[src/rtl/proc_pkg.sv]
// Shared pipeline definitions: opcodes, fetch FSM encoding and fetch-packet layout.
package proc_pkg;

  localparam logic [2:0] OP_LDM = 3'b001;
  localparam logic [2:0] OP_STD = 3'b010;
  localparam logic [2:0] OP_ADD = 3'b011;
  localparam logic [2:0] OP_NOT = 3'b100;
  localparam logic [2:0] OP_NOP = 3'b101;

  localparam int FETCH_PKT_W = 64;

  typedef enum logic {
    FETCH     = 1'b0,
    FETCH_IMM = 1'b1
  } fetch_state_t;

  typedef struct packed {
    logic [15:0] instr;
    logic [15:0] imm;
    logic [31:0] pc;
  } fetch_pkt_t;

endpackage

[src/rtl/fetch_stage_if.sv]
// Fetch-stage bus: instruction-memory read port, pipeline control and IF/ID packet.
interface fetch_stage_if;
  import proc_pkg::*;

  logic [31:0]  imem_addr;
  logic [15:0]  imem_data;
  logic         stall;
  logic         redirect_valid;
  logic [31:0]  redirect_pc;
  logic         if_valid;
  logic [15:0]  if_instr;
  logic [15:0]  if_imm;
  logic [31:0]  if_pc;
  fetch_state_t dbg_state;

  // Handshake: there is no ready. A packet is consumed on every edge where
  // if_valid=1 and stall=0; while stall=1 the packet and if_valid are held.
  // redirect_valid is a one-cycle pulse that overrides stall.
  modport master (
    output imem_addr, if_valid, if_instr, if_imm, if_pc, dbg_state,
    input  imem_data, stall, redirect_valid, redirect_pc
  );

  modport slave (
    input  imem_addr, if_valid, if_instr, if_imm, if_pc, dbg_state,
    output imem_data, stall, redirect_valid, redirect_pc
  );

endinterface

[src/rtl/fetch_perf_counters.sv]
// Fetch performance counters: packets delivered and stall cycles, both wrapping at 2^32.
module fetch_perf_counters (
  input  logic        clk,
  input  logic        reset,
  input  logic        i_pkt_fire,
  input  logic        i_stall,
  output logic [31:0] o_fetched,
  output logic [31:0] o_stall_cycles
);

  logic [31:0] r_fetched;
  logic [31:0] r_stall_cycles;

  always_ff @(posedge clk) begin
    if (reset) begin
      r_fetched      <= 32'd0;
      r_stall_cycles <= 32'd0;
    end else begin
      if (i_pkt_fire) r_fetched      <= r_fetched + 32'd1;
      if (i_stall)    r_stall_cycles <= r_stall_cycles + 32'd1;
    end
  end

  assign o_fetched      = r_fetched;
  assign o_stall_cycles = r_stall_cycles;

endmodule

[src/rtl/fetch_stage.sv]
// Instruction-fetch stage: owns the PC and merges LDM + immediate word into one packet.
// Optional FETCH_PERF_EN adds perf_fetched / perf_stall_cycles counters.
module fetch_stage
  import proc_pkg::*;
#(
  parameter logic [31:0] RESET_PC   = 32'd32,
  parameter logic [2:0]  IMM_OPCODE = OP_LDM
) (
  input  logic         clk,
  input  logic         reset,
  fetch_stage_if.master bus
`ifdef FETCH_PERF_EN
  ,
  output logic [31:0]  perf_fetched,
  output logic [31:0]  perf_stall_cycles
`endif
);

  logic [31:0]  r_pc;
  fetch_state_t r_state;
  logic [15:0]  r_lat_instr;
  logic [31:0]  r_lat_pc;
  logic         r_valid;
  fetch_pkt_t   r_pkt;

  logic [31:0]  w_pc_next;
  logic         w_is_imm;
  logic         w_advance;
  logic         w_pkt_fire;

  assign w_pc_next  = r_pc + 32'd1;
  assign w_is_imm   = (bus.imem_data[15:13] == IMM_OPCODE);
  assign w_advance  = !reset && !bus.redirect_valid && !bus.stall;
  assign w_pkt_fire = w_advance && ((r_state == FETCH_IMM) || !w_is_imm);

  always_ff @(posedge clk) begin
    if (reset) begin
      r_pc        <= RESET_PC;
      r_state     <= FETCH;
      r_lat_instr <= 16'h0000;
      r_lat_pc    <= 32'd0;
      r_valid     <= 1'b0;
      r_pkt       <= '0;
    end else if (bus.redirect_valid) begin
      // Any half-assembled immediate instruction is dropped here.
      r_pc    <= bus.redirect_pc;
      r_state <= FETCH;
      r_valid <= 1'b0;
    end else if (!bus.stall) begin
      r_pc <= w_pc_next;
      case (r_state)
        FETCH: begin
          if (w_is_imm) begin
            r_lat_instr <= bus.imem_data;
            r_lat_pc    <= r_pc;
            r_valid     <= 1'b0;
            r_state     <= FETCH_IMM;
          end else begin
            r_pkt   <= '{instr: bus.imem_data, imm: 16'h0000, pc: r_pc};
            r_valid <= 1'b1;
          end
        end
        FETCH_IMM: begin
          r_pkt   <= '{instr: r_lat_instr, imm: bus.imem_data, pc: r_lat_pc};
          r_valid <= 1'b1;
          r_state <= FETCH;
        end
        default: r_state <= FETCH;
      endcase
    end
  end

  assign bus.imem_addr = r_pc;
  assign bus.if_valid  = r_valid;
  assign bus.if_instr  = r_pkt.instr;
  assign bus.if_imm    = r_pkt.imm;
  assign bus.if_pc     = r_pkt.pc;
  assign bus.dbg_state = r_state;

`ifdef FETCH_PERF_EN
  fetch_perf_counters u_perf (
    .clk            (clk),
    .reset          (reset),
    .i_pkt_fire     (w_pkt_fire),
    .i_stall        (bus.stall),
    .o_fetched      (perf_fetched),
    .o_stall_cycles (perf_stall_cycles)
  );
`else
  logic w_unused;
  assign w_unused = w_pkt_fire;
`endif

endmodule
[src/flat_wrapper.sv]
// flat-port wrapper written by rule: the top's interface ports become plain ports
module fetch_stage_flat import proc_pkg::*;
#(
  parameter logic [31:0] RESET_PC   = 32'd32,
  parameter logic [2:0]  IMM_OPCODE = OP_LDM
)
  (clk, reset, bus_imem_addr, bus_if_valid, bus_if_instr, bus_if_imm, bus_if_pc, bus_dbg_state, bus_imem_data, bus_stall, bus_redirect_valid, bus_redirect_pc);
  fetch_stage_if bus_i ();
  input  logic clk;
  input  logic reset;
  output wire logic [$bits(bus_i.imem_addr)-1:0] bus_imem_addr;
  output wire logic [$bits(bus_i.if_valid)-1:0] bus_if_valid;
  output wire logic [$bits(bus_i.if_instr)-1:0] bus_if_instr;
  output wire logic [$bits(bus_i.if_imm)-1:0] bus_if_imm;
  output wire logic [$bits(bus_i.if_pc)-1:0] bus_if_pc;
  output wire logic [$bits(bus_i.dbg_state)-1:0] bus_dbg_state;
  input wire logic [$bits(bus_i.imem_data)-1:0] bus_imem_data;
  input wire logic [$bits(bus_i.stall)-1:0] bus_stall;
  input wire logic [$bits(bus_i.redirect_valid)-1:0] bus_redirect_valid;
  input wire logic [$bits(bus_i.redirect_pc)-1:0] bus_redirect_pc;
  assign bus_imem_addr = bus_i.imem_addr;
  assign bus_if_valid = bus_i.if_valid;
  assign bus_if_instr = bus_i.if_instr;
  assign bus_if_imm = bus_i.if_imm;
  assign bus_if_pc = bus_i.if_pc;
  assign bus_dbg_state = bus_i.dbg_state;
  assign bus_i.imem_data = bus_imem_data;
  assign bus_i.stall = bus_stall;
  assign bus_i.redirect_valid = bus_redirect_valid;
  assign bus_i.redirect_pc = bus_redirect_pc;
  fetch_stage #(.RESET_PC(RESET_PC), .IMM_OPCODE(IMM_OPCODE)) u_core (.clk(clk), .reset(reset), .bus(bus_i));
endmodule
[config.mk]
export PLATFORM = ihp-sg13g2
export DESIGN_NAME = fetch_stage_flat
export DESIGN_NICKNAME = d
export VERILOG_FILES = /design/src/rtl/proc_pkg.sv /design/src/rtl/fetch_stage_if.sv /design/src/rtl/fetch_perf_counters.sv /design/src/rtl/fetch_stage.sv /design/src/flat_wrapper.sv
export SDC_FILE = /design/constraint.sdc
export NUM_CORES = 1
export LEC_CHECK = 0
export ABC_AREA = 0
export BUFFER_PORTS_ARGS = -buffer_cell sg13g2_buf_2
export CELL_PAD_IN_SITES_DETAIL_PLACEMENT = 0
export CELL_PAD_IN_SITES_GLOBAL_PLACEMENT = 1
export CORE_MARGIN = 20
export CORE_UTILIZATION = 44
export DETAILED_ROUTE_END_ITERATION = 7
export PLACE_DENSITY = 0.89
export RECOVER_POWER = 100
export SLEW_MARGIN = 20
export SYNTH_ARGS = -nofsm -noshare
export SYNTH_HDL_FRONTEND = slang
export SYNTH_HIERARCHICAL = 1
export SYNTH_SLANG_ARGS = --single-unit
[constraint.sdc]
create_clock -name clk -period 1.4 [get_ports clk]
set_input_delay 0.21 -clock clk [delete_from_list [all_inputs] [get_ports clk]]
set_output_delay 0.21 -clock clk [all_outputs]
set_load 0.05 [all_outputs]
[ihp-sg13g2_excerpts/config.mk]
# Some lines of ihp-sg13g2/config.mk
# A value set with ?= is a default, which the design's own settings replace.
export DONT_USE_CELLS += \
sg13g2_lgcp_1 \
sg13g2_sighold \
sg13g2_slgcp_1 \
sg13g2_dfrbp_2
export IO_PLACER_V ?= Metal2
export IO_PLACER_H ?= Metal3
export CORE_MARGIN ?= 17.5
export PLACE_DENSITY ?= 0.65
export MIN_ROUTING_LAYER    ?= Metal2
export MAX_ROUTING_LAYER    ?= Metal5
[ihp-sg13g2_excerpts/tech.lef]
# Some lines of ihp-sg13g2/lef/sg13g2_tech.lef
LAYER Metal2
  TYPE ROUTING ;
  DIRECTION VERTICAL ;
  PITCH 0.48 ;
  WIDTH 0.20 ;
END Metal2
LAYER Metal3
  TYPE ROUTING ;
  DIRECTION HORIZONTAL ;
  PITCH 0.42 ;
  WIDTH 0.20 ;
END Metal3
LAYER Metal4
  TYPE ROUTING ;
  DIRECTION VERTICAL ;
  PITCH 0.48 ;
  WIDTH 0.20 ;
END Metal4
LAYER Metal5
  TYPE ROUTING ;
  DIRECTION HORIZONTAL ;
  PITCH 0.42 ;
  WIDTH 0.20 ;
END Metal5
# Some lines of ihp-sg13g2/lef/sg13g2_stdcell.lef
SITE CoreSite
  CLASS CORE ;
  SIZE 0.48 BY 3.78 ;
END CoreSite
[ihp-sg13g2_excerpts/setRC.tcl]
# Some lines of ihp-sg13g2/setRC.tcl
# Resistance in kohm and capacitance in pF, per um of wire. Final timing uses extracted values instead.
set_layer_rc -layer Metal2 -resistance 2.53519E-03 -capacitance 1.69121E-04
set_layer_rc -layer Metal3 -resistance 1.54329E-03 -capacitance 1.82832E-04
set_layer_rc -layer Metal4 -resistance 6.31424E-04 -capacitance 1.66454E-04
set_layer_rc -layer Metal5 -resistance 6.84051E-04 -capacitance 8.57431E-05
set_wire_rc -signal -resistance 2.07259E-03 -capacitance 1.73072E-04
set_wire_rc -clock -resistance 2.48603E-03 -capacitance 1.44812E-04
[ihp-sg13g2_excerpts/cells.lib]
/* Excerpt of the cell library that the flow read, with its values unchanged. Cells: for some kinds
   of gate, the type with the most instances after synthesis of run 1. It also covers part of the
   worst setup path after layout of run 1. Delay tables are given for some arcs of that path, cut to
   the rows and columns near its slews and loads. Further tables are examples, with their first few
   index points only. Other cells, attributes and tables are omitted. */
/* ihp-sg13g2/lib/sg13g2_stdcell_typ_1p20V_25C.lib */
library (sg13g2_stdcell_typ_1p20V_25C) {
  delay_model : table_lookup;
  capacitive_load_unit (1,pf);
  leakage_power_unit : "1pW";
  time_unit : "1ns";
  voltage_unit : "1V";
  input_threshold_pct_fall : 50;
  input_threshold_pct_rise : 50;
  nom_temperature : 25;
  nom_voltage : 1.2;
  output_threshold_pct_fall : 50;
  output_threshold_pct_rise : 50;
  slew_lower_threshold_pct_fall : 20;
  slew_lower_threshold_pct_rise : 20;
  slew_upper_threshold_pct_fall : 80;
  slew_upper_threshold_pct_rise : 80;
  operating_conditions (sg13g2_stdcell_typ_1p20V_25C) {
    process : 1;
    temperature : 25;
    voltage : 1.2;
  }
  lu_table_template (TIMING_DELAY_7x7ds1) {
    variable_1 : input_net_transition;
    variable_2 : total_output_net_capacitance;
  }
  power_lut_template (passive_POWER_7x1ds1) {
    variable_1 : input_transition_time;
  }
  cell (sg13g2_a21oi_1) {
    area : 9.072;
    cell_leakage_power : 114.477;
    pin (Y) {
      direction : "output";
      function : "!((A1*A2)+B1)";
      max_capacitance : 0.3;
    }
    pin (A1) {
      direction : "input";
      capacitance : 0.00301392;
    }
    pin (A2) {
      direction : "input";
      capacitance : 0.00304949;
    }
    pin (B1) {
      direction : "input";
      capacitance : 0.00287829;
    }
  }
  cell (sg13g2_buf_1) {
    area : 7.2576;
    pin (X) {
      direction : "output";
      function : "A";
      max_capacitance : 0.3;
      timing () {
        related_pin : "A";
        timing_sense : positive_unate;
        timing_type : combinational;
        cell_rise (TIMING_DELAY_7x7ds1) {
          index_1 ("0.0186, 0.0966");
          index_2 ("0.001, 0.0234, 0.039");
          values ( \
            "0.0497009, 0.115315, 0.158891", \
            "0.0829743, 0.149228, 0.192875" \
          );
        }
      }
    }
    pin (A) {
      direction : "input";
      capacitance : 0.00226339;
    }
  }
  cell (sg13g2_buf_2) {
    area : 9.072;
    pin (X) {
      direction : "output";
      function : "A";
      max_capacitance : 0.6;
      timing () {
        related_pin : "A";
        timing_sense : positive_unate;
        timing_type : combinational;
        cell_rise (TIMING_DELAY_7x7ds1) {
          index_1 ("0.0966, 0.174");
          index_2 ("0.001, 0.0468, 0.078");
          values ( \
            "0.0935084, 0.164723, 0.20844", \
            "0.117733, 0.190429, 0.234213" \
          );
        }
      }
    }
    pin (A) {
      direction : "input";
      capacitance : 0.00261926;
    }
  }
  cell (sg13g2_dfrbpq_1) {
    area : 48.9888;
    cell_leakage_power : 510.516;
    pin (Q) {
      direction : "output";
      function : "IQ";
      max_capacitance : 0.3;
      timing () {
        related_pin : "CLK";
        timing_sense : non_unate;
        timing_type : rising_edge;
        cell_rise (TIMING_DELAY_7x7ds1) {
          index_1 ("0.0186, 0.0966");
          index_2 ("0.039, 0.0648");
          values ( \
            "0.264872, 0.336742", \
            "0.303134, 0.374646" \
          );
        }
      }
    }
    pin (CLK) {
      direction : "input";
      capacitance : 0.00276968;
      internal_power () {
        rise_power (passive_POWER_7x1ds1) {
          index_1 ("0.0186, 0.0966");
          values ( \
            "0.0110468, 0.0106605" \
          );
        }
      }
    }
    pin (D) {
      direction : "input";
      capacitance : 0.00141962;
    }
    pin (RESET_B) {
      direction : "input";
      capacitance : 0.00508666;
    }
    ff (IQ,IQN) {
      clear : "RESET_B'";
      clocked_on : "CLK";
      next_state : "D";
    }
  }
  cell (sg13g2_nand2_1) {
    area : 7.2576;
    cell_leakage_power : 81.2456;
    pin (Y) {
      direction : "output";
      function : "!(A*B)";
      max_capacitance : 0.3;
    }
    pin (A) {
      direction : "input";
      capacitance : 0.00288593;
    }
    pin (B) {
      direction : "input";
      capacitance : 0.00297812;
    }
  }
  cell (sg13g2_nor2_1) {
    area : 7.2576;
    cell_leakage_power : 82.9235;
    pin (Y) {
      direction : "output";
      function : "!(A+B)";
      max_capacitance : 0.3;
    }
    pin (A) {
      direction : "input";
      capacitance : 0.00304068;
    }
    pin (B) {
      direction : "input";
      capacitance : 0.00291906;
    }
  }
}
[The excerpt's cells in the synthesized netlist of run 1]
Cells by type
  dfrbpq_1: number 146, area of all instances 7152.4 sq um
  nand2_1: number 140, area of all instances 1016.1 sq um
  nor2_1: number 105, area of all instances 762.0 sq um
  a21oi_1: number 95, area of all instances 861.8 sq um
  buf_1: number 33, area of all instances 239.5 sq um
  buf_2: number 26, area of all instances 235.9 sq um
  other types (25): number 242, area of all instances 2826.8 sq um
  all cells: number 787, area of all instances 13094.5 sq um

[Slew, load and delay along the final worst setup path of run 1]
Extracted parasitics: loads include the wires, and delays are computed at the effective capacitance, not at the whole load.
Start of the path
  path kind: register -> output
  launch clock arrival: 0.3655 ns
Arcs
  dfrbpq_1: arc CLK -> Q, transitions rise -> rise, wire delay to the input 0.0000 ns, input slew 0.0255 ns, load capacitance 0.0393 pF, arc delay 0.2685 ns, output arrival 0.6340 ns
  buf_2: arc A -> X, transitions rise -> rise, wire delay to the input 0.0008 ns, input slew 0.1643 ns, load capacitance 0.0268 pF, arc delay 0.1552 ns, output arrival 0.7899 ns
  buf_1: arc A -> X, transitions rise -> rise, wire delay to the input 0.0002 ns, input slew 0.0674 ns, load capacitance 0.0220 pF, arc delay 0.1322 ns, output arrival 0.9224 ns
  buf_2: arc A -> X, transitions rise -> rise, wire delay to the input 0.0002 ns, input slew 0.0969 ns, load capacitance 0.0540 pF, arc delay 0.1743 ns, output arrival 1.0968 ns
End of the path
  arrival: 1.0978 ns
  required time: 1.1900 ns
  slack: 0.0922 ns

==> results of run 1 <==
==> through the flow <==
stage / cells / hold WS [ps]
3_5_place_dp: 1140 / 268.5
3_3_place_gp: 1140 / 265.5
6_report: 1207 / 31.30
5_1_grt: 1207 / 2.505
4_1_cts: 1205 / 3.194
2_1_floorplan: 932 / 254.5
==> cell families (layout without fill, tap and decap cells) <==
family | Yosys count | after routing | share of synthesized area
multiplexers | 41 | 41 | 0.05681
flip-flops | 146 | 146 | 0.5462
AO/OA/AOI/OAI | 126 | 126 | 0.08882
AND/OR/NAND/NOR | 369 | 369 | 0.2283
XOR/XNOR | 28 | 28 | 0.03104
other | 1 | 146 | 0.0005542
buffers and inverters | 76 | 351 | 0.04822
==> metal layers <==
metal / vias up / global-route usage
Metal1: 3429 / -
Metal2: 2896 / 0.2270
Metal3: 101 / 0.1402
Metal4: 0 / 0.001085
Metal5: - / 0
==> state kept, by name, indices dropped and copies added, names as in the netlist <==
register and count:
u_core/r_lat_pc 32, u_core/bus.if_pc 32, u_core/bus.if_imm 16, u_core/bus.if_instr 16
u_core/bus.if_valid 1, u_core/r_lat_instr 16, u_core/bus.dbg_state 1, u_core/bus.imem_addr 32
==> layout make-up <==
type / count / share of cell area
Multi-Input combinational cell: 564 / 0.3049
Clock buffer: 49 / 0.08664
Timing Repair Buffer: 277 / 0.1276
Inverter: 11 / 0.003449
Tie cell: 146 / 0.06104
Clock inverter: 14 / 0.004390
Sequential cell: 146 / 0.4120
==> worst max-delay path: stages (launching register included) <==
cell and delay (ps):
sg13g2_dfrbpq_1 270, sg13g2_buf_2 160, sg13g2_buf_1 130, sg13g2_buf_2 170
==> layout by cell type, fill, tap and decap left out, drive strengths merged, types with 19 or more instances in the layout <==
master,Yosys,final
nor3,58,58
nand3,30,30
a21oi,96,96
nand2,140,140
xor2,19,19
buf,65,323
inv,11,25
dfrbpq,146,146
tiehi,1,146
mux2,41,41
nor2,106,106
o21ai,26,26
==> worst max path at each step <==
stage / slack [ps] / from / to / cells after the start
final: 90 / u_core/bus.dbg_state$_SDFFE_PP0N_ / bus_dbg_state / 3
after global routing: 0.3 / u_core/bus.dbg_state$_SDFFE_PP0N_ / bus_dbg_state / 3
after CTS: 10 / u_core/bus.dbg_state$_SDFFE_PP0N_ / bus_dbg_state / 3
after detailed placement: 20 / bus_stall / u_core/bus.imem_addr[25]$_SDFFE_PP0P_ / 7
after global placement: 20 / bus_stall / u_core/bus.if_pc[20]$_SDFFE_PP0P_ / 8
after floorplan: 40 / u_core/bus.imem_addr[7]$_SDFFE_PP0P_ / u_core/bus.imem_addr[25]$_SDFFE_PP0P_ / 7
==> power breakdown <==
group	switching, mW	internal (mW)
Combinational	0.603	0.260
Sequential	0.0652	5.83
Clock	1.50	3.41
Total	2.16	9.51
==> timing repair <==
| action | 4_1_cts | 5_1_grt |
|---|---|---|
| setup buffers | 0 | 1 |
| resized for setup | 0 | 2 |
| setup endpoints to repair | 0 | 43 |
| hold endpoints to repair | 2 | 1 |
| hold buffers | 2 | 1 |
==> results.sh, run 1 <==
export IMPL_final_worst_path_period_need_ps=1308
export IMPL_maxCapViolCount=0
export IMPL_layout_setup_ws_ps=92.23
export IMPL_timing_reg2reg_setup_slack_ps=120
export IMPL_grt_remaining_overflow=0
export IMPL_r2r_cells=7
export IMPL_holdPathEnd="u_core/bus.imem_addr[8]$_SDFFE_PP0P_"
export IMPL_metal4RoutedLength_um=806
export IMPL_detailedRoute_firstPassIterationCount=4
export IMPL_vias_per_cell=5.324
export IMPL_synth_top_flop_cell="sg13g2_dfrbpq_1"
export IMPL_start_util=0.4569
export IMPL_vdd_ir_drop_max_uv=10010
export IMPL_root_buf_cell="sg13g2_buf_8"
export IMPL_cts_sinks=146
export IMPL_grt_setup_unrepaired="false"
export IMPL_fp_coreArea_um2=28660
export IMPL_route_layer_metal2_wl_mm=16.04
export IMPL_tritoncts_clock_tree="done"
export IMPL_drive_gt1_frac=0.1118
export IMPL_insertion_delay_ps=370
export IMPL_netlist_top_cells_area="sg13g2_dfrbpq_1 (55%), sg13g2_nand2_1 (7.8%), sg13g2_a21oi_1 (6.6%), sg13g2_nor2_1 (5.8%), sg13g2_mux2_1 (5.7%)"
export IMPL_hold_depth=3
export IMPL_antenna_violations_before_repair=0
export IMPL_fin_crit_sh=0.9341
export IMPL_worst_slew_pin_transition_ps=296.4
export IMPL_reg2reg_to="u_core/bus.imem_addr[30]$_SDFFE_PP0P_"
export IMPL_die_area_um2=45160
export IMPL_synthesis_area_per_instance_um2=16.64
export IMPL_nFillCells=1588
export IMPL_p_leak_nw=786.1
export IMPL_cts_clk_slew_worst_paths_ps=30
export IMPL_synthCells=787
export IMPL_rd_place_congestion=0.5273
export IMPL_ff_latch_area_um2=7152
export IMPL_power_density_nw_per_um2=672.3
export IMPL_total_power_mw=11.67
export IMPL_maxSlewViolCount=0
export IMPL_netlist_cell_type_count=31
export IMPL_route_detailed_wl_per_inst_um=24.60
export IMPL_wire_length_of_the_first_global_routing_pass_mm=46.14
export IMPL_report_final_setup_viol=0
export IMPL_synth_yosys_seq_area_share=0.5462
export IMPL_fmaxAchievable_ghz=0.7647
export IMPL_antenna_diode_count=0
export IMPL_die_width_um=212.5
export IMPL_metal3WireLength_mm=12.85
export IMPL_cts_root_to_sink_buffers=3
export IMPL_setup_total_negative_slack_ps=0
export IMPL_dr_max_layer_used="Metal4"
export IMPL_synth_most_common_cell="sg13g2_dfrbpq_1"
export IMPL_worstReg2RegStart="u_core/bus.imem_addr[5]$_SDFFE_PP1P_"
export IMPL_tapcell_inserted=0
export IMPL_final_hold_violation_count=0
export IMPL_critical_path_required_ps=1190
export IMPL_route_final_wire_length_mm=29.70
export IMPL_drv_fanout=1
export IMPL_dpl_instance_area_um2=15940
export IMPL_design_final_nets=1247
export IMPL_netlist_area_leader_share=0.5462
export IMPL_cts_htree_levels=5
export IMPL_startpoint_type="flip-flop"
export IMPL_hold_class="in2reg"
export IMPL_final_area_um2=17360
export IMPL_ant_nets=0
export IMPL_worst_ep_arrival_time_ps=1100
export IMPL_run_status="complete, but fails checks"
export IMPL_port_buffers=149
export IMPL_clock_skew_ps=6.145
export IMPL_holdCritStartpoint="bus_redirect_pc[8]"
export IMPL_synth_top_area_cell="sg13g2_dfrbpq_1"
export IMPL_area_growth_pct=32.58
export IMPL_finish_utilization=0.6057
export IMPL_first_global_vias=6833
export IMPL_slew_limit_headroom=0.8818
export IMPL_setup_worst_path_class="reg2out"
export IMPL_netlist_area_um2=13090
export IMPL_cp_end_kind="primary output"
export IMPL_die_height_um=212.5
export IMPL_initialDrtViolationCount=246
export IMPL_num_vias=6426
export IMPL_rows=44
export IMPL_dpl_hpwl_mm=23.27
export IMPL_yosys_top_cells_count="sg13g2_dfrbpq_1 (146), sg13g2_nand2_1 (140), sg13g2_nor2_1 (105)"
export IMPL_pin_count_of_the_biggest_net_entering_global_routing=17
export IMPL_crit_path_max_fanout=7
export IMPL_track_usage=0.08961
export IMPL_multiInputGateArea_um2=5293
export IMPL_detail_route_drc_violations=0
export IMPL_dp_slack_ps=20.45
export IMPL_violated_checks="fanout limit"
export IMPL_ys_seq_elements=146
export IMPL_ys_warn_count=4
export IMPL_cts_buffers_inserted=49
export IMPL_ports=150
Note: power is estimated with default switching activity, not from simulation.
==> run 2: changes to the inputs <==
--- a/config.mk
+++ b/config.mk
@@ -12,6 +12,7 @@
 export CORE_MARGIN = 20
 export CORE_UTILIZATION = 44
 export DETAILED_ROUTE_END_ITERATION = 7
+export MAX_ROUTING_LAYER = Metal4
 export PLACE_DENSITY = 0.89
 export RECOVER_POWER = 100
 export SLEW_MARGIN = 20
==> results.sh, run 2 (synthesis gave the netlist of run 1 again) <==
export IMPL_finish_utilization=0.6057
export IMPL_rows=44
export IMPL_drv_fanout=1
export IMPL_crit_slowest_cell="sg13g2_dfrbpq_1"
export IMPL_tritoncts_clock_tree="done"
export IMPL_path_buf_inv=3
export IMPL_first_global_vias=6905
export IMPL_whs_ps=28.57
export IMPL_cts_root_to_sink_buffers=3
export IMPL_slew_limit_headroom=0.8755
export IMPL_final_hold_violation_count=0
export IMPL_cts_buffers_inserted=49
export IMPL_dpl_hpwl_mm=23.27
export IMPL_final_worst_path_period_need_ps=1305
export IMPL_cp_end_kind="primary output"
export IMPL_drive_gt1_frac=0.1118
export IMPL_design_final_nets=1247
export IMPL_pin_count_of_the_biggest_net_entering_global_routing=17
export IMPL_clock_skew_ps=7.294
export IMPL_timing_critical_path_slowest_cell_delay_ps=270
export IMPL_die_width_um=212.5
export IMPL_die_area_um2=45160
export IMPL_report_final_setup_viol=0
export IMPL_leading_cell_type_in_the_layout_fill_and_taps_excluded="sg13g2_buf_1"
export IMPL_ports=150
export IMPL_metal4RoutedLength_um=924
export IMPL_worst_ep_arrival_time_ps=1100
export IMPL_maxSlewViolCount=0
export IMPL_multiInputGateArea_um2=5293
export IMPL_insertion_delay_ps=370
export IMPL_vias_per_cell=5.333
export IMPL_critical_path_required_ps=1190
export IMPL_fp_coreArea_um2=28660
export IMPL_port_buffers=149
export IMPL_run_status="complete, but fails checks"
export IMPL_crit_path_frequent_cell="sg13g2_buf_2"
export IMPL_setup_worst_path_class="reg2out"
export IMPL_wire_length_of_the_first_global_routing_pass_mm=46.25
export IMPL_start_util=0.4569
export IMPL_detailedRoute_firstPassIterationCount=4
export IMPL_crit_path_max_fanout=7
export IMPL_cell_chain_critical_path="buf_2 -> buf_1 -> buf_2"
export IMPL_hold_class="in2reg"
export IMPL_maxCapViolCount=0
export IMPL_fin_crit_sh=0.9322
export IMPL_grt_setup_unrepaired="false"
export IMPL_setup_total_negative_slack_ps=0
export IMPL_rd_place_congestion=0.6545
export IMPL_antenna_violations_before_repair=0
export IMPL_ant_nets=0
export IMPL_critPathTopFamily="buffers and inverters"
export IMPL_fmaxAchievable_ghz=0.7663
export IMPL_ff_latch_area_um2=7152
export IMPL_startpoint_type="flip-flop"
export IMPL_die_height_um=212.5
export IMPL_tapcell_inserted=0
export IMPL_metal3WireLength_mm=12.89
export IMPL_cts_sinks=146
export IMPL_cts_htree_levels=5
export IMPL_route_layer_metal2_wl_mm=15.85
export IMPL_cts_clk_slew_worst_paths_ps=30
export IMPL_p_leak_nw=786.1
export IMPL_nFillCells=1588
export IMPL_route_final_wire_length_mm=29.67
export IMPL_violated_checks="fanout limit"
export IMPL_most_common_layout_cells="sg13g2_buf_1 (193), sg13g2_dfrbpq_1 (146), sg13g2_tiehi (146)"
export IMPL_worst_slew_pin_transition_ps=312.1
export IMPL_area_growth_pct=32.58
export IMPL_antenna_diode_count=0
export IMPL_track_usage=0.1243
export IMPL_power_density_nw_per_um2=671.8
export IMPL_route_detailed_wl_per_inst_um=24.58
export IMPL_initialDrtViolationCount=297
export IMPL_num_vias=6437
export IMPL_vdd_ir_drop_max_uv=9996
export IMPL_detail_route_drc_violations=0
export IMPL_root_buf_cell="sg13g2_buf_8"
export IMPL_grt_remaining_overflow=0
run 2: cell counts in the layout (fill, tap and decap cells not counted):
Identical to the previous run, type by type.
run 2: final cells by class:
class / instances / area share
clock buffers: 49 / 0.08664
clock inverters: 14 / 0.004390
inverters: 11 / 0.003449
multi-input cells: 564 / 0.3049
flip-flops and latches: 146 / 0.4120
tie cells: 146 / 0.06104
repair buffers: 277 / 0.1276
run 2: worst paths after layout:
kind / cells past startpoint / slack, ps / endpoint / start
worst max-delay path: 3 / 90 / bus_dbg_state / u_core/bus.dbg_state$_SDFFE_PP0N_
worst min-delay path: 3 / 30 / u_core/r_lat_instr[1]$_SDFFE_PP0P_ / bus_imem_data[1]
worst max register to register: 7 / 120 / u_core/bus.imem_addr[31]$_SDFFE_PP0P_ / u_core/bus.imem_addr[9]$_SDFFE_PP0P_
worst min register to register: 1 / 270 / u_core/r_lat_instr[15]$_SDFFE_PP0P_ / u_core/r_lat_instr[15]$_SDFFE_PP0P_
run 2: power by group:
| part | total (mW) | internal (mW) | switching [mW] |
|---|---|---|---|
| Sequential | 5.90 | 5.83 | 0.0654 |
| Combinational | 0.863 | 0.260 | 0.603 |
| Clock | 4.90 | 3.41 | 1.49 |
run 2: per-stage QoR:
stage	cells	worst slack, ps	power [mW]	cell area [um^2]
2_1_floorplan	932	40.72	6.506	14150
3_3_place_gp	1140	21.11	6.830	15940
3_5_place_dp	1140	20.45	6.838	15940
4_1_cts	1205	11.03	11.75	17560
5_1_grt	1207	1.363	12.02	17360
6_report	1207	94.97	11.66	17360
run 2: repair_timing:
| item | CTS | global route |
|---|---|---|
| hold endpoints to repair | 2 | 1 |
| endpoints found under the setup margin | 0 | 43 |
| setup buffers | 0 | 1 |
| gates resized for setup | 0 | 2 |
| hold buffers | 2 | 1 |
run 2: per-layer routing:
metal,vias up,global-route usage,part of all wire
Metal1,3428,-,-
Metal2,2885,0.2240,0.53
Metal3,124,0.1408,0.43
Metal4,0,0.003156,0.031
Metal5,-,-,0
run 2: worst register-to-register path, delay by kind of cell, from the launching register on:
family / cells / stage delay (ps)
muxes: 1 / 170
buffers and inverters: 2 / 310
and+or+nand+nor: 4 / 500
DFF: 1 / 180
==> run 3: changes to the inputs <==
--- a/config.mk
+++ b/config.mk
@@ -5,12 +5,12 @@
 export SDC_FILE = /design/constraint.sdc
 export NUM_CORES = 1
 export LEC_CHECK = 0
-export ABC_AREA = 0
+export ABC_AREA = 1
 export BUFFER_PORTS_ARGS = -buffer_cell sg13g2_buf_2
 export CELL_PAD_IN_SITES_DETAIL_PLACEMENT = 0
 export CELL_PAD_IN_SITES_GLOBAL_PLACEMENT = 1
 export CORE_MARGIN = 20
-export CORE_UTILIZATION = 44
+export CORE_UTILIZATION = 43
 export DETAILED_ROUTE_END_ITERATION = 7
 export MAX_ROUTING_LAYER = Metal4
 export PLACE_DENSITY = 0.89
==> results.sh, run 3 <==
export IMPL_dpl_hpwl_mm=22.23
export IMPL_die_width_um=210.8
export IMPL_hold_depth=3
export IMPL_setup_total_negative_slack_ps=-9041
export IMPL_die_height_um=210.8
export IMPL_vdd_ir_drop_max_uv=10320
export IMPL_r2r_cells=16
export IMPL_holdPathEnd="u_core/r_lat_instr[2]$_SDFFE_PP0P_"
export IMPL_netlist_area_um2=12550
export IMPL_rows=44
export IMPL_yosys_top_cells_count="sg13g2_a21oi_1 (188), sg13g2_dfrbpq_1 (146), sg13g2_o21ai_1 (95)"
export IMPL_clock_skew_ps=5.102
export IMPL_maxCapViolCount=0
export IMPL_vias_per_cell=5.283
export IMPL_insertion_delay_ps=370
export IMPL_violated_checks="fanout limit, setup timing"
export IMPL_crit_path_max_fanout=8
export IMPL_layout_setup_ws_ps=-710.1
export IMPL_nFillCells=1531
export IMPL_synth_top_area_cell="sg13g2_dfrbpq_1"
export IMPL_synth_most_common_cell="sg13g2_a21oi_1"
export IMPL_ys_warn_count=4
export IMPL_area_growth_pct=39.21
export IMPL_timing_reg2reg_setup_slack_ps=-710
export IMPL_netlist_cell_type_count=24
export IMPL_drv_fanout=1
export IMPL_holdCritStartpoint="bus_imem_data[2]"
export IMPL_track_usage=0.1165
export IMPL_synth_top_flop_cell="sg13g2_dfrbpq_1"
export IMPL_route_final_wire_length_mm=28.11
export IMPL_critical_path_required_ps=1640
export IMPL_detail_route_drc_violations=0
export IMPL_worstReg2RegStart="u_core/bus.imem_addr[1]$_SDFFE_PP0P_"
export IMPL_hold_class="in2reg"
export IMPL_cts_buffers_inserted=49
export IMPL_cp_end_kind="flip-flop"
export IMPL_reg2reg_to="u_core/bus.imem_addr[31]$_SDFFE_PP0P_"
export IMPL_drive_gt1_frac=0.2068
export IMPL_power_share_switching=0.1854
export IMPL_p_leak_nw=780.0
export IMPL_worst_ep_arrival_time_ps=2350
export IMPL_startpoint_type="flip-flop"
export IMPL_ports=150
export IMPL_power_net_switching_mw=2.171
export IMPL_slew_limit_headroom=0.9214
export IMPL_pin_count_of_the_biggest_net_entering_global_routing=17
export IMPL_num_vias=6567
export IMPL_root_buf_cell="sg13g2_buf_8"
export IMPL_antenna_violations_before_repair=0
export IMPL_antenna_diode_count=0
export IMPL_rd_place_congestion=0.6407
export IMPL_tapcell_inserted=0
export IMPL_final_worst_path_period_need_ps=2110
export IMPL_leading_cell_type_in_the_layout_fill_and_taps_excluded="sg13g2_a21oi_1"
export IMPL_first_global_vias=6701
export IMPL_finish_utilization=0.6165
export IMPL_final_hold_violation_count=0
export IMPL_netlist_area_leader_share=0.5700
export IMPL_cts_sinks=146
export IMPL_cts_htree_levels=5
export IMPL_start_util=0.4428
export IMPL_ff_latch_area_um2=7160
export IMPL_die_area_um2=44450
export IMPL_ys_seq_elements=146
export IMPL_power_density_nw_per_um2=670.4
export IMPL_worst_slew_pin_transition_ps=197.1
export IMPL_design_final_nets=1283
export IMPL_synth_yosys_seq_area_share=0.5700
export IMPL_cts_root_to_sink_buffers=3
export IMPL_tritoncts_clock_tree="done"
export IMPL_crit_path_start="u_core/bus.imem_addr[1]$_SDFFE_PP0P_"
export IMPL_cts_clk_slew_worst_paths_ps=30
export IMPL_grt_remaining_overflow=0
export IMPL_multiInputGateArea_um2=4572
export IMPL_netlist_top_cells_area="sg13g2_dfrbpq_1 (57%), sg13g2_a21oi_1 (14%), sg13g2_o21ai_1 (6.9%), sg13g2_nor2_1 (3.7%), sg13g2_buf_1 (3.5%)"
export IMPL_synthesis_area_per_instance_um2=15.91
export IMPL_report_final_setup_viol=19
export IMPL_route_detailed_wl_per_inst_um=22.61
export IMPL_detailedRoute_firstPassIterationCount=4
export IMPL_initialDrtViolationCount=311
export IMPL_run_status="complete, but fails checks"
export IMPL_synthCells=789
export IMPL_most_common_layout_cells="sg13g2_a21oi_1 (187), sg13g2_buf_2 (165), sg13g2_tiehi (146)"
export IMPL_fin_crit_sh=1.507
export IMPL_fmaxAchievable_ghz=0.4739
export IMPL_proportion_of_power_drawn_by_flip_flops_and_latches=0.506
export IMPL_port_buffers=149
export IMPL_maxSlewViolCount=0
export IMPL_intPower_mw=9.541
export IMPL_ant_nets=0
export IMPL_setup_worst_path_class="reg2reg"
export IMPL_fp_coreArea_um2=28340
export IMPL_wire_length_of_the_first_global_routing_pass_mm=43.70
export IMPL_combPwrFrac=0.077
export IMPL_grt_setup_unrepaired="true"
export IMPL_fraction_of_power_consumed_by_the_clock_network=0.418
-- run 3: changes by cell type after synthesis, sizes merged, moves of 8 or more --
cell,before,now
a21oi,96,188
a22oi,0,30
and2,9,0
inv,11,71
mux2,41,0
nand2,140,61
nand3,30,47
nor2,106,64
nor3,58,9
o21ai,26,95
xnor2,9,1
xor2,19,1
-- run 3: worst max-delay path by stage --
stage,to,slack (ps),cells past startpoint
global route,u_core/bus.imem_addr[31]$_SDFFE_PP0P_,-880,16
floorplan,u_core/bus.imem_addr[31]$_SDFFE_PP0P_,-800,14
global placement,u_core/bus.imem_addr[30]$_SDFFE_PP0P_,-670,16
finish,u_core/bus.imem_addr[31]$_SDFFE_PP0P_,-710,16
detailed placement,u_core/bus.imem_addr[31]$_SDFFE_PP0P_,-730,16
CTS,u_core/bus.imem_addr[31]$_SDFFE_PP0P_,-720,16
-- run 3: repair_timing --
| item | CTS | global route |
|---|---|---|
| setup buffers | 6 | 6 |
| setup endpoints to repair | 18 | 27 |
| hold buffers | 0 | 0 |
| pin swaps | 3 | 7 |
| gates resized for setup | 7 | 14 |
-- run 3: kinds of logic after synthesis --
group / after synthesis / share of synthesized area
compound gates: 315 / 0.2328
xor+xnor: 2 / 0.002313
buf+inv: 133 / 0.06882
flops: 146 / 0.5700
other cells: 1 / 0.0005783
simple gates: 192 / 0.1255
-- run 3: through the flow --
stage               hold slack (ps)  worst slack (ps)  power (mW)  cells  area [um^2]
detailed placement            278.2            -728.2       6.861   1170        15770
global placement              278.5            -665.2       6.847   1170        15770
global route                  9.295            -884.1       12.09   1243        17470
floorplan                     264.9            -804.1       6.516    934        13620
finish                        33.24            -710.1       11.71   1243        17470
CTS                           11.21            -718.5       11.77   1238        17400
-- run 3: worst max-delay path: stages (launching register included) --
cell             delay [ps]
sg13g2_dfrbpq_2         190
sg13g2_nand2_2           60
sg13g2_nor3_2            90
sg13g2_nand4_1          170
sg13g2_nor3_2           110
sg13g2_nand4_1          190
sg13g2_nor3_2           120
sg13g2_nand4_1          140
sg13g2_buf_2            120
sg13g2_nor3_2            80
sg13g2_nand4_1          180
sg13g2_nor3_2           150
sg13g2_buf_8            120
sg13g2_nand3_1           90
sg13g2_nand2_1           50
sg13g2_nand3_1           70
sg13g2_a21oi_1           70
-- run 3: layout make-up --
cell class,count,area share
sequential,146,0.4098
multi-input combinational,509,0.2617
timing repair buffer,308,0.1539
clock buffer,49,0.08609
tie,146,0.06065
inverter,71,0.02347
clock inverter,14,0.004362
-- run 3: per-layer routing --
layer   wire, um  GRT usage  part of all wire  up-vias
Metal3     12210     0.1352              0.43       84
Metal5         0          -                 0        -
Metal2     15330     0.2078              0.55     2901
Metal4       567   0.001190             0.020        0
Metal1         -          -                 -     3582
-- run 3: power groups by stage --
stage	Clock [mW]	Combinational [mW]	Sequential (mW)
2_1_floorplan	0	0.323	6.19
3_3_place_gp	0	0.884	5.96
3_5_place_dp	0	0.893	5.97
4_1_cts	4.95	0.898	5.92
5_1_grt	5.17	0.989	5.93
6_report	4.89	0.898	5.92
